File: config.mk
export PLATFORM = asap7
export DESIGN_NAME = tl_lamp_guard
export DESIGN_NICKNAME = d
export VERILOG_FILES = /design/src/rtl/tl_pkg.sv /design/src/rtl/tl_flasher.sv /design/src/rtl/tl_lamp_guard.sv
export SDC_FILE = /design/constraint.sdc
export NUM_CORES = 1
export LEC_CHECK = 0
export ABC_AREA = 1
export BUFFER_PORTS_ARGS = -buffer_cell BUFx2_ASAP7_75t_R
export CORE_ASPECT_RATIO = 1.1
export CORE_MARGIN = 0.75
export CORE_UTILIZATION = 61
export CORNER = BC
export CTS_CLUSTER_DIAMETER = 30
export DETAILED_ROUTE_END_ITERATION = 12
export GPL_ROUTABILITY_DRIVEN = 0
export GPL_TIMING_DRIVEN = 0
export PLACE_DENSITY = 0.92
export SLEW_MARGIN = 15
export SYNTH_ARGS = -nofsm -noshare
export SYNTH_HDL_FRONTEND = slang
export SYNTH_SLANG_ARGS = --single-unit
File: constraint.sdc
# times in ps, capacitances in fF
create_clock -name clk -period 250 [get_ports clk]
set_clock_uncertainty 5 [all_clocks]
set_input_delay 50 -clock clk [delete_from_list [all_inputs] [get_ports clk]]
set_output_delay 50 -clock clk [all_outputs]
set_load 10 [all_outputs]
File: src/rtl/tl_pkg.sv
// Shared encodings for the traffic-light lamp guard: lamp one-hot codes, FSM states, fault codes.
// Latency: n/a (declarations and one pure function only).
// Backpressure: n/a.
package tl_pkg;

    // Lamp encodings, bit order {red, green, yellow}
    localparam logic [2:0] LAMP_DARK = 3'b000;
    localparam logic [2:0] LAMP_R    = 3'b100;
    localparam logic [2:0] LAMP_G    = 3'b010;
    localparam logic [2:0] LAMP_Y    = 3'b001;

    typedef enum logic [1:0] {
        ST_INIT  = 2'd0,
        ST_PASS  = 2'd1,
        ST_FAULT = 2'd2
    } state_t;

    localparam logic [1:0] FC_NONE  = 2'd0;
    localparam logic [1:0] FC_MULTI = 2'd1;
    localparam logic [1:0] FC_SEQ   = 2'd2;
    localparam logic [1:0] FC_DARK  = 2'd3;

    // Legal successor in the R->G->Y->R cycle; anything else has no successor.
    function automatic logic [2:0] next_lamp(input logic [2:0] last_lamp);
        case (last_lamp)
            LAMP_R:  next_lamp = LAMP_G;
            LAMP_G:  next_lamp = LAMP_Y;
            LAMP_Y:  next_lamp = LAMP_R;
            default: next_lamp = LAMP_DARK;
        endcase
    endfunction

endpackage

File: src/rtl/tl_flasher.sv
// Restartable square-wave generator: out high FLASH_HALF cycles, low FLASH_HALF cycles.
// Latency: restart takes effect on the next edge (out=1, count from 0).
// Backpressure: none; en simply freezes the phase when low.
// Ports: clk, rst_n (async active-low), restart (phase to 1, count to 0),
//        en (advance one cycle), out (current registered phase).
module tl_flasher #(
    parameter int FLASH_HALF = 4,
    parameter int CNT_W      = 8
) (
    input  logic clk,
    input  logic rst_n,
    input  logic restart,
    input  logic en,
    output logic out
);

    logic [CNT_W-1:0] cnt;
    logic             phase;

    always_ff @(posedge clk or negedge rst_n) begin
        if (!rst_n) begin
            cnt   <= '0;
            phase <= 1'b1;
        end else if (restart) begin
            cnt   <= '0;
            phase <= 1'b1;
        end else if (en) begin
            if (cnt == CNT_W'(FLASH_HALF - 1)) begin
                cnt   <= '0;
                phase <= ~phase;
            end else begin
                cnt <= cnt + 1'b1;
            end
        end
    end

    assign out = phase;

endmodule

File: src/rtl/tl_lamp_guard.sv
// Fail-safe checker between light controller and lamp drivers; faults force flashing red.
// Latency: 2 cycles input-to-lamp (input register, then checked output register).
// Backpressure: none; one sample accepted every cycle, fault held until fault_clr.
// Ports: clk, rst_n (async active-low); red_in/green_in/yellow_in requests; fault_clr pulse;
//        lamp_red/lamp_green/lamp_yellow drives; fault flag; fault_code (first fault latched).
module tl_lamp_guard
    import tl_pkg::*;
#(
    parameter int MIN_DWELL  = 2,
    parameter int DARK_MAX   = 3,
    parameter int FLASH_HALF = 4,
    parameter int CNT_W      = 8
) (
    input  logic       clk,
    input  logic       rst_n,
    input  logic       red_in,
    input  logic       green_in,
    input  logic       yellow_in,
    input  logic       fault_clr,
    output logic       lamp_red,
    output logic       lamp_green,
    output logic       lamp_yellow,
    output logic       fault,
    output logic [1:0] fault_code
);

    state_t           state, state_nxt;
    logic [2:0]       in_q;
    logic [2:0]       last_lamp, last_nxt;
    logic [CNT_W-1:0] dwell, dwell_nxt, dwell_inc;
    logic [CNT_W-1:0] dark, dark_nxt, dark_inc;
    logic [2:0]       lamps_q, lamps_nxt;
    logic [1:0]       code_q, code_nxt;
    logic             is_single, is_multi;
    logic             flash_restart, flash_out;

    // Stage 1: raw request sample
    always_ff @(posedge clk or negedge rst_n) begin
        if (!rst_n) in_q <= LAMP_DARK;
        else        in_q <= {red_in, green_in, yellow_in};
    end

    assign is_single = (in_q == LAMP_R) || (in_q == LAMP_G) || (in_q == LAMP_Y);
    assign is_multi  = !is_single && (in_q != LAMP_DARK);
    // Dwell saturates so a long-held lamp never wraps back below MIN_DWELL.
    assign dwell_inc = (dwell >= CNT_W'(MIN_DWELL)) ? dwell : dwell + 1'b1;
    assign dark_inc  = dark + 1'b1;

    always_comb begin
        state_nxt = state;
        last_nxt  = last_lamp;
        dwell_nxt = dwell;
        dark_nxt  = dark;
        lamps_nxt = lamps_q;
        code_nxt  = code_q;
        case (state)
            ST_INIT: begin
                lamps_nxt = LAMP_R;
                if (is_multi) begin
                    state_nxt = ST_FAULT;
                    code_nxt  = FC_MULTI;
                end else if (in_q == LAMP_R) begin
                    state_nxt = ST_PASS;
                    last_nxt  = LAMP_R;
                    dwell_nxt = CNT_W'(1);
                    dark_nxt  = '0;
                end
            end
            ST_PASS: begin
                if (is_multi) begin
                    state_nxt = ST_FAULT;
                    code_nxt  = FC_MULTI;
                end else if (in_q == LAMP_DARK) begin
                    dwell_nxt = dwell_inc;
                    dark_nxt  = dark_inc;
                    if (dark_inc > CNT_W'(DARK_MAX)) begin
                        state_nxt = ST_FAULT;
                        code_nxt  = FC_DARK;
                    end else begin
                        lamps_nxt = last_lamp;
                    end
                end else if (in_q == last_lamp) begin
                    lamps_nxt = in_q;
                    dwell_nxt = dwell_inc;
                    dark_nxt  = '0;
                end else if ((in_q == next_lamp(last_lamp)) &&
                             (dwell >= CNT_W'(MIN_DWELL))) begin
                    lamps_nxt = in_q;
                    last_nxt  = in_q;
                    dwell_nxt = CNT_W'(1);
                    dark_nxt  = '0;
                end else begin
                    state_nxt = ST_FAULT;
                    code_nxt  = FC_SEQ;
                end
            end
            ST_FAULT: begin
                // Violations are ignored here; only fault_clr leaves.
                if (fault_clr) begin
                    state_nxt = ST_INIT;
                    code_nxt  = FC_NONE;
                    last_nxt  = LAMP_DARK;
                    dwell_nxt = '0;
                    dark_nxt  = '0;
                    lamps_nxt = LAMP_R;
                end
            end
            default: begin
                state_nxt = ST_INIT;
                lamps_nxt = LAMP_R;
            end
        endcase
        // Green/yellow are dark for the whole fault; red comes from the flasher.
        if (state_nxt == ST_FAULT) lamps_nxt = LAMP_R;
    end

    assign flash_restart = (state != ST_FAULT) && (state_nxt == ST_FAULT);

    always_ff @(posedge clk or negedge rst_n) begin
        if (!rst_n) begin
            state     <= ST_INIT;
            last_lamp <= LAMP_DARK;
            dwell     <= '0;
            dark      <= '0;
            lamps_q   <= LAMP_R;
            code_q    <= FC_NONE;
        end else begin
            state     <= state_nxt;
            last_lamp <= last_nxt;
            dwell     <= dwell_nxt;
            dark      <= dark_nxt;
            lamps_q   <= lamps_nxt;
            code_q    <= code_nxt;
        end
    end

    tl_flasher #(
        .FLASH_HALF (FLASH_HALF),
        .CNT_W      (CNT_W)
    ) u_flasher (
        .clk     (clk),
        .rst_n   (rst_n),
        .restart (flash_restart),
        .en      (state == ST_FAULT),
        .out     (flash_out)
    );

    // Both mux inputs and the select are flops, so red stays a registered drive.
    assign lamp_red    = (state == ST_FAULT) ? flash_out : lamps_q[2];
    assign lamp_green  = lamps_q[1];
    assign lamp_yellow = lamps_q[0];
    assign fault       = (state == ST_FAULT);
    assign fault_code  = code_q;

endmodule
==> flow_summary_export.csv, run 1 <==
group,metric,value,unit
power,p_leak,19.64,nW
setup_path,worst_ep_arrival_time,263,ps
layout,drive_gt1_frac,0.2013,
synth,netlist_area,34.42,um2
cts,root_buffer,"BUFx2",
global_route,grt.total_usage,0.08489,
layout,antenna_cells,0,
layout,areaGrowthSynthToFinish,15.97,%
routing,m3_length,298,um
sta,max_freq,4131,MHz
setup_path,critical_path_required,271,ps
cts,clk_pin_slew,24,ps
sta,setup_violations,0,
setup_path,cp-start-kind,"register",
worst_hold_path,worstHoldStart,"green_in",
setup_path,critPathSlowestCell,"DFFASRHQNx1",
routing,dr.pass1.iters,3,
routing,vias_per_cell,5.840,
synth,syn_area_per_cell,0.1371,um2
routing,routed.top_layer,"M5",
floorplan,dieArea,81.23,um2
routing,drt_wl_total,515,um
floorplan,start_util,0.6388,
setup_path,crit_chain,"INVx1 -> AND3x1 -> XOR2x2 -> NOR2x1 -> NAND2x1 -> NAND2x1 -> OAI21x1 -> INVx1 -> NOR2x1 -> AO21x1",
sta,worstMarginPinSlew,124.7,ps
global_route,grt_pass1_vias,2072,
layout,utilization,0.7408,
global_route,grt_pass1_wl,890,um
floorplan,rows,28,
worst_hold_path,hp-class,"in2reg",
sta,timing.final.crit_share,0.9684,
synth,ys_seq_elements,38,
synth,syn_inst,251,
setup_path,cp_slowest_stage_delay,56,ps
cts,cts_inserted_buffers,5,
layout,fin_nets,318,
status,status,"finished, final reports clean",
power,ir_drop,0.004824,V
cts,cts_tree,"done",
floorplan,die_h,9.378,um
routing,wl_per_cell,1.396,um
floorplan,io_pins,12,
cts,clock_latency,39,ps
placement,dp_hpwl,405.1,um
cts,cts_hold_buffers,0,
routing,ant_nets,0,
floorplan,dieWidth,8.662,um
sta,layout_setup_ws,7.910,ps
synth,synth.distinct_cells,31,
routing,dr_wl_m4,30,um
placement,preCtsSetupSlack,9.079,ps
routing,m2Wirelength,176,um
floorplan,core,53.89,um2
routing,drt_iter0_markers,39,
placement,port_buffers,11,
synth,yosysSeqAreaShare,0.4185,
sta,hold_viol_final,0,
cts,cts.sinks,38,
sta,fin_crit,242.1,ps
global_route,grt_overflow_total,0,
global_route,grt_max_degree,39,
flow_run,maxCapViolCount,0,
setup_path,crit_start,"last_lamp[0]",
setup_path,worstSetupPathType,"reg2reg",
synth,ys_warn_count,1,
routing,vias,2155,
power,powerDensity,19230,mW/mm2
sta,slew_headroom,0.6102,
setup_path,setup.worst_path.end_class,"register",
cts,cts_buffer_depth,2,
sta,drv_slew,0,
cts,htreeDepth,2,
setup_path,crit_fanout,9,
setup_path,r2r_start,"last_lamp[0]",
routing,drc,0,
## critical path: cells and delay by family, from the launching register on
kind	cells	cell delay (ps)
AND/OR/NAND/NOR	5	68
AO/OA/AOI/OAI	2	38
buffers and inverters	2	36
flip-flops	1	56
XOR/XNOR	1	26
## cell type report
| type | count | area [um2] |
|---|---|---|
| Buffer | 3 | 0.3499 |
| Timing Repair Buffer | 17 | 1.327 |
| Clock buffer | 8 | 0.8456 |
| Inverter | 46 | 2.070 |
| Multi-Input combinational cell | 163 | 17.63 |
| Tap cell | 56 | 1.633 |
| Fill cell | 254 | 13.97 |
| Tie cell | 38 | 1.662 |
| Sequential cell | 38 | 14.41 |
## final timing paths
| check | depth (start not counted) | to | slack (ps) |
|---|---|---|---|
| max | 10 | dark[1] | 8 |
| max reg2reg | 10 | dark[1] | 8 |
| min in group asynchronous | 1 | lamps_q[0] | 24 |
| min | 1 | in_q[1] | 2 |
| min reg2reg | 1 | dwell[1] | 35 |
| max in group asynchronous | 1 | u_flasher.out | 163 |
## report_power, final
part	switching [mW]	internal [mW]
registers	0.0306	0.197
logic	0.242	0.148
clock network	0.0735	0.0769
## flip-flops by register name, indices dropped and copies added (netlist names)
| signal | cells |
|---|---|
| u_flasher.cnt | 8 |
| fault_code | 2 |
| lamps_q | 3 |
| dark | 8 |
| u_flasher.out | 1 |
| last_lamp | 3 |
| dwell | 8 |
| state | 2 |
| in_q | 3 |
## layout by cell type (no fill, tap or decap), types with 2 or more instances in the layout
master,count
NOR2x1,37
OAI21x1,14
NAND2x1,27
BUFx3,7
NAND2x2,3
INVx1,44
NAND3x1,3
NOR2x2,3
XOR2x1,3
OR5x1,2
AO22x1,6
BUFx2,17
DFFASRHQNx1,38
NAND3x2,2
AND3x1,10
TIEHIx1,38
AOI21x1,8
AND2x2,6
XOR2x2,8
AO21x1,15
XNOR2x2,4
OA21x2,5
OR4x1,2
## metrics by stage
| step | TNS [ps] | total power, mW | instance area, um2 | cells | hold WS [ps] |
|---|---|---|---|---|---|
| 4_1_cts | 0 | 0.7508 | 39.42 | 364 | 2.271 |
| 6_report | 0 | 0.7675 | 39.92 | 369 | 2.447 |
| 2_1_floorplan | 0 | 0.5581 | 36.04 | 288 | 19.21 |
| 5_1_grt | -0.3637 | 0.7955 | 39.92 | 369 | 0.4069 |
| 3_5_place_dp | 0 | 0.6012 | 38.48 | 355 | 34.31 |
| 3_3_place_gp | 0 | 0.5961 | 38.48 | 355 | 34.00 |
## per-layer routing
layer | up-vias | track usage
M7 | - | 0
M6 | 0 | 0
M5 | 0 | 0.02193
M4 | 15 | 0.02165
M3 | 70 | 0.1914
M2 | 1204 | 0.1739
M1 | 866 | -
## cells by family after synthesis
group | share of synthesized area
compound gates | 0.1537
xor+xnor | 0.07116
other cells | 0.001271
simple gates | 0.2834
buf+inv | 0.06819
flops | 0.4185
fa+ha+maj | 0.003812
## Yosys cell counts (all sizes together)
| library cell | number | area [um2] |
|---|---|---|
| OAI21 | 14 | 1.633 |
| AND2 | 6 | 0.5249 |
| MAJ | 1 | 0.1312 |
| AND4 | 1 | 0.1021 |
| OR4 | 2 | 0.2041 |
| NAND3 | 5 | 1.064 |
| INV | 46 | 2.070 |
| OR5 | 2 | 0.2333 |
| AND3 | 10 | 0.8748 |
| AO22 | 6 | 0.7873 |
| NOR2 | 40 | 3.674 |
| NAND2 | 30 | 2.799 |
| OA21 | 5 | 0.5103 |
| XNOR2 | 4 | 0.6415 |
| XOR2 | 11 | 1.808 |
| DFFASRHQN | 38 | 14.41 |
| NOR3 | 1 | 0.1604 |
| AOI21 | 8 | 0.9331 |
| BUF | 3 | 0.2770 |
| AO21 | 15 | 1.312 |
| OA211 | 1 | 0.1166 |
| TIEHI | 1 | 0.04374 |
| AND5 | 1 | 0.1166 |
## repair_timing
action / in CTS / in global routing
resized for setup: 1 / 2
setup buffers: 1 / 5
endpoints found under the setup margin: 1 / 11
pin swaps: 0 / 1
No activity file was read; power rests on OpenSTA's default activity.
==> run 2: changes to the inputs <==
--- a/config.mk
+++ b/config.mk
@@ -15,8 +15,12 @@
 export DETAILED_ROUTE_END_ITERATION = 12
 export GPL_ROUTABILITY_DRIVEN = 0
 export GPL_TIMING_DRIVEN = 0
+export HOLD_SLACK_MARGIN = 8.0
+export MAX_ROUTING_LAYER = M5
 export PLACE_DENSITY = 0.92
 export SLEW_MARGIN = 15
 export SYNTH_ARGS = -nofsm -noshare
 export SYNTH_HDL_FRONTEND = slang
+export SYNTH_HIERARCHICAL = 1
+export SYNTH_MINIMUM_KEEP_SIZE = 0
 export SYNTH_SLANG_ARGS = --single-unit
==> flow_summary_export.csv, run 2 <==
group,metric,value,unit
sta,fin_crit,283.7,ps
routing,m2Wirelength,215,um
setup_path,cp-start-kind,"register",
setup_path,crit_family,"compound AO/OA/AOI/OAI gates",
routing,drt_iter0_markers,45,
floorplan,dieWidth,8.917,um
synth,netlist_area,36.92,um2
sta,timing.final.crit_share,1.135,
routing,wl_per_cell,1.491,um
status,status,"complete, but fails checks",
synth,synth.distinct_cells,34,
sta,drv_slew,0,
layout,antenna_cells,0,
power,powerDensity,17980,mW/mm2
synth,ys_warn_count,33,
setup_path,worst_ep_arrival_time,305,ps
setup_path,worstSetupPathType,"reg2reg",
cts,clock_latency,41,ps
layout,largestRegisters,"dark: 8 flops, dwell: 8 flops, u_flasher/cnt: 8 flops",
cts,htreeDepth,2,
routing,drc,0,
synth,synthArstFlopShare,1.000,
routing,vias,2464,
floorplan,core,57.93,um2
setup_path,critical_path_required,271,ps
setup_path,path_buf_inv,2,
placement,port_buffers,11,
cts,cts.sinks,38,
setup_path,crit_fanout,7,
flow_run,maxCapViolCount,0,
setup_path,critPathCapture,"u_flasher/cnt[5]",
setup_path,rrSetupSlack,-34,ps
global_route,grt_pass1_wl,1027,um
floorplan,dieArea,86.13,um2
status,violations,"setup timing",
layout,final_cell_mix,"38 x INVx1, 38 x DFFASRHQNx1, 38 x TIEHIx1",
routing,vias_per_cell,6.114,
power,ir_drop,0.004042,V
global_route,grt_max_degree,39,
layout,drive_gt1_frac,0.2928,
floorplan,io_pins,12,
layout,areaGrowthSynthToFinish,19.98,%
cts,cts_inserted_buffers,5,
floorplan,rows,29,
synth,yosysMostFrequentCell,"INVx1",
setup_path,cpMostUsedCell,"AOI21x1",
placement,dp_hpwl,420.8,um
sta,worstMarginPinSlew,126.8,ps
synth,syn_area_per_cell,0.1378,um2
layout,fin_nets,350,
synth,syn_inst,268,
setup_path,r2r_end,"u_flasher/cnt[5]",
synth,synth_top_area_cell,"DFFASRHQNx1",
power,finalPower,796.4,uW
routing,ant_nets,0,
sta,setup_violations,9,
setup_path,cp.depth,13,
synth,yosysSeqAreaShare,0.3902,
sta,hold_viol_final,0,
synth,ys_seq_elements,38,
synth,synth_flop_cell,"DFFASRHQNx1",
setup_path,crit_chain,"NOR2x2 -> NAND3x1 -> XOR2x2 -> INVx2 -> NOR2x2 -> AOI21x1 -> OAI21x1 -> AOI21x1 -> INVx6 -> AOI21x1 -> NAND2x2 -> OA21x2 -> NOR2x1",
setup_path,critPathSlowestCell,"DFFASRHQNx1",
worst_hold_path,hp-class,"in2reg",
setup_path,crit_start,"dark[1]",
setup_path,r2r_start,"dark[1]",
sta,slew_headroom,0.6039,
cts,cts_buffer_depth,2,
global_route,grt_pass1_vias,2384,
sta,layout_setup_ws,-33.67,ps
sta,grt_setup_unrepaired,"yes",
routing,drt_wl_total,601,um
cts,root_buffer,"BUFx2",
synth,yosys-top-cells-count,"40 x INVx1, 38 x DFFASRHQNx1, 31 x NAND2x1",
routing,m3_length,329,um
global_route,grt_overflow_total,0,
setup_path,setup.worst_path.end_class,"register",
global_route,grt.total_usage,0.1228,
synth,yosysTopAreaCellShare,0.3902,
placement,preCtsSetupSlack,-62.56,ps
synth,synthTopCellsByArea,"DFFASRHQNx1 39%, NAND2x1 7.3%, OAI21x1 7.3%",
cts,cts_tree,"done",
floorplan,start_util,0.6373,
cts,clk_pin_slew,25,ps
routing,dr.pass1.iters,4,
routing,dr_wl_m4,49,um
setup_path,rr_worst_depth,13,
setup_path,cp_slowest_stage_delay,52,ps
sta,max_freq,3525,MHz
power,p_leak,23.86,nW
floorplan,die_h,9.659,um
## run 2: timing repair
item                       CTS  global route
resized for setup            3             2
setup buffers               19             0
hold buffers                 3             0
hold endpoints to repair     3             0
setup endpoints to repair   10             9
pin swaps                   12             3
## run 2: cell families after synthesis
kind of cell / synth area share
XOR/XNOR: 0.04423
other: 0.002370
buffers and inverters: 0.07504
AND/OR/NAND/NOR: 0.3053
adder cells (fa/ha/maj): 0.003555
flip-flops: 0.3902
AO/OA/AOI/OAI: 0.1793
## run 2: how the worst min path moves through the flow
stage                            end  startpoint  cells after the start
after CTS                    in_q[0]   yellow_in                      2
after global placement      dwell[1]    dwell[1]                      1
after detailed placement    dwell[4]    dwell[4]                      1
after floorplan           lamps_q[2]       rst_n                      0
after global routing         in_q[0]   yellow_in                      2
final                        in_q[1]    green_in                      2
## run 2: report_power, final
part	switching (mW)	internal (mW)	total [mW]
combinational	0.249	0.156	0.405
sequential	0.0365	0.199	0.236
clock	0.0807	0.0747	0.155
## run 2: per-stage QoR
step                      instance area, um2  TNS, ps  utilization  hold WS [ps]  instances
final                                  44.29   -228.9       0.7647         14.11        403
after global routing                   44.29   -293.1       0.7647         11.95        403
after CTS                              44.22   -162.2       0.7634         13.20        403
after detailed placement               41.12   -457.7       0.7098         34.89        373
after global placement                 41.12   -436.4       0.7098         34.00        373
after floorplan                        38.62   -298.7            -         19.21        304
## run 2: metal layers
layer / vias to the layer above / global-route usage / part of all wire
M2: 1364 / 0.2029 / 0.36
M6: 0 / - / 0
M4: 9 / 0.01996 / 0.082
M7: - / - / 0
M3: 135 / 0.2106 / 0.55
M5: 0 / 0.02211 / 0.012
M1: 956 / - / -
## run 2: final cells by class
cell class                      instances  area (um2)
Tie cell                               38       1.662
Timing Repair Buffer                   33       2.799
Buffer                                  5      0.5686
Tap cell                               58       1.691
Inverter                               45       2.231
Sequential cell                        38       14.41
Multi-Input combinational cell        178       20.08
Clock buffer                            7      0.7727
Clock inverter                          1     0.08748
Fill cell                             264       13.63
==> run 3: changes to the inputs <==
==> constraint.sdc (replaced) <==
# times in ps, capacitances in fF
create_clock -name clk -period 250 [get_ports clk]
set_clock_uncertainty 5 [all_clocks]
set_input_delay 25 -clock clk [delete_from_list [all_inputs] [get_ports clk]]
set_output_delay 25 -clock clk [all_outputs]
set_load 10 [all_outputs]
==> flow_summary_export.csv, run 3 (synthesized netlist as in run 2, its figures left out) <==
group,metric,value,unit
setup_path,critPathSlowestCell,"DFFASRHQNx1",
layout,drive_gt1_frac,0.3128,
placement,placed_area,41.12,um2
routing,vias_per_cell,6.087,
global_route,grt_pass1_wl,1033,um
routing,drt_wl_total,607,um
global_route,grt_overflow_total,0,
cts,clock_latency,41,ps
floorplan,dieArea,86.13,um2
floorplan,die_h,9.659,um
routing,m2Wirelength,224,um
floorplan,rows,29,
setup_path,critical_path_required,273,ps
setup_path,rr_worst_depth,14,
setup_path,r2r_start,"dark[2]",
sta,drv_slew,0,
setup_path,worst_ep_arrival_time,309,ps
layout,areaGrowthSynthToFinish,22.71,%
layout,final_cell_mix,"39 x INVx1, 38 x DFFASRHQNx1, 38 x TIEHIx1",
routing,routed.top_layer,"M5",
layout,fillers,253,
setup_path,r2r_end,"u_flasher/cnt[3]",
setup_path,cp-start-kind,"register",
setup_path,cpMostUsedCell,"AOI21x1",
sta,layout_setup_ws,-35.91,ps
status,violations,"setup timing",
sta,grt_setup_unrepaired,"yes",
cts,cts_inserted_buffers,5,
power,p_leak,24.70,nW
status,status,"complete, but fails checks",
cts,clk_pin_slew,29,ps
sta,max_freq,3498,MHz
cts,root_buffer,"BUFx2",
routing,vias,2532,
floorplan,core,57.93,um2
sta,fin_setup_tns,-252.3,ps
placement,dp_hpwl,420.8,um
routing,dr.pass1.iters,2,
layout,seq_area,14.41,um2
layout,antenna_cells,0,
power,powerDensity,17880,mW/mm2
layout,final_common_cell,"INVx1",
flow_run,maxCapViolCount,0,
layout,multi_input_area,20.02,um2
setup_path,crit_family,"compound AO/OA/AOI/OAI gates",
global_route,grt_max_degree,39,
floorplan,io_pins,12,
worst_hold_path,hp-class,"in2async",
routing,m3_length,331,um
cts,cts_buffer_depth,2,
floorplan,start_util,0.6373,
routing,wl_per_cell,1.459,um
placement,placed_cells,373,
placement,port_buffers,11,
layout,fin_nets,363,
setup_path,crit_start,"dark[2]",
sta,slew_headroom,0.6152,
setup_path,rrSetupSlack,-36,ps
setup_path,path_buf_inv,4,
global_route,grt.total_usage,0.1234,
sta,hold_viol_final,0,
power,ir_drop,0.003962,V
placement,preCtsSetupSlack,-62.56,ps
global_route,grt_pass1_vias,2419,
cts,cts_tree,"done",
layout,largestRegisters,"dark: 8 flops, dwell: 8 flops, u_flasher/cnt: 8 flops",
routing,ant_nets,0,
setup_path,setup.worst_path.end_class,"register",
routing,drc,0,
cts,htreeDepth,2,
floorplan,dieWidth,8.917,um
sta,fin_crit,285.9,ps
routing,drt_iter0_markers,28,
layout,utilization,0.7820,
sta,setup_violations,9,
routing,dr_wl_m4,43,um
setup_path,crit_fanout,3,
layout,stdcell_count,416,
sta,worstMarginPinSlew,123.1,ps
setup_path,worstSetupPathType,"reg2reg",
layout,fin_area,45.30,um2
setup_path,crit_chain,"BUFx3 -> NOR2x2 -> NAND3x1 -> XOR2x2 -> INVx2 -> NOR2x2 -> AOI21x1 -> OAI21x1 -> AOI21x1 -> INVx6 -> AOI21x1 -> BUFx3 -> AO21x1 -> AND3x1",
setup_path,cp_slowest_stage_delay,46,ps
sta,timing.final.crit_share,1.144,
cts,cts.sinks,38,
==> run 3: how the worst max path moves through the flow <==
| stage | cells past startpoint | slack [ps] | endpoint |
|---|---|---|---|
| 3_3_place_gp | 15 | -61 | u_flasher/cnt[4] |
| 3_5_place_dp | 16 | -63 | u_flasher/cnt[7] |
| 5_1_grt | 13 | -43 | u_flasher/cnt[3] |
| 6_report | 14 | -36 | u_flasher/cnt[3] |
| 4_1_cts | 14 | -26 | u_flasher/cnt[5] |
| 2_1_floorplan | 15 | -45 | u_flasher/cnt[4] |
==> run 3: power by group <==
part / internal (mW) / switching, mW
Sequential: 0.199 / 0.0364
Combinational: 0.168 / 0.253
Clock: 0.0746 / 0.0796
Total: 0.441 / 0.369
==> run 3: metrics by stage <==
step	hold slack (ps)	total power, mW
after floorplan	-5.792	0.5859
after global placement	21.13	0.6208
after detailed placement	21.22	0.6272
after CTS	11.39	0.7946
after global routing	11.46	0.8390
final	11.48	0.8100
==> run 3: what timing repair did <==
item,4_1_cts,5_1_grt
hold buffers,11,0
pin swaps,12,4
setup buffers,18,6
gates resized for setup,2,3
gates cloned,0,0
setup endpoints to repair,9,9
endpoints found under the hold margin,41,0
==> run 3: area by class of cell <==
cell class / instances / share of cell area
plain buffers: 5 / 0.01255
clock buffers: 7 / 0.01706
clock inverters: 1 / 0.001931
inverters: 45 / 0.04892
multi-input cells: 178 / 0.4419
flip-flops and latches: 38 / 0.3180
well taps: 58 / 0.03734
tie cells: 38 / 0.03669
repair buffers: 46 / 0.08561
==> run 3: per-layer routing <==
layer / vias up / track usage
M3: 107 / 0.2121
M6: 0 / -
M4: 10 / 0.01996
M5: 0 / 0.02211
M1: 982 / -
M7: - / -
M2: 1433 / 0.2034
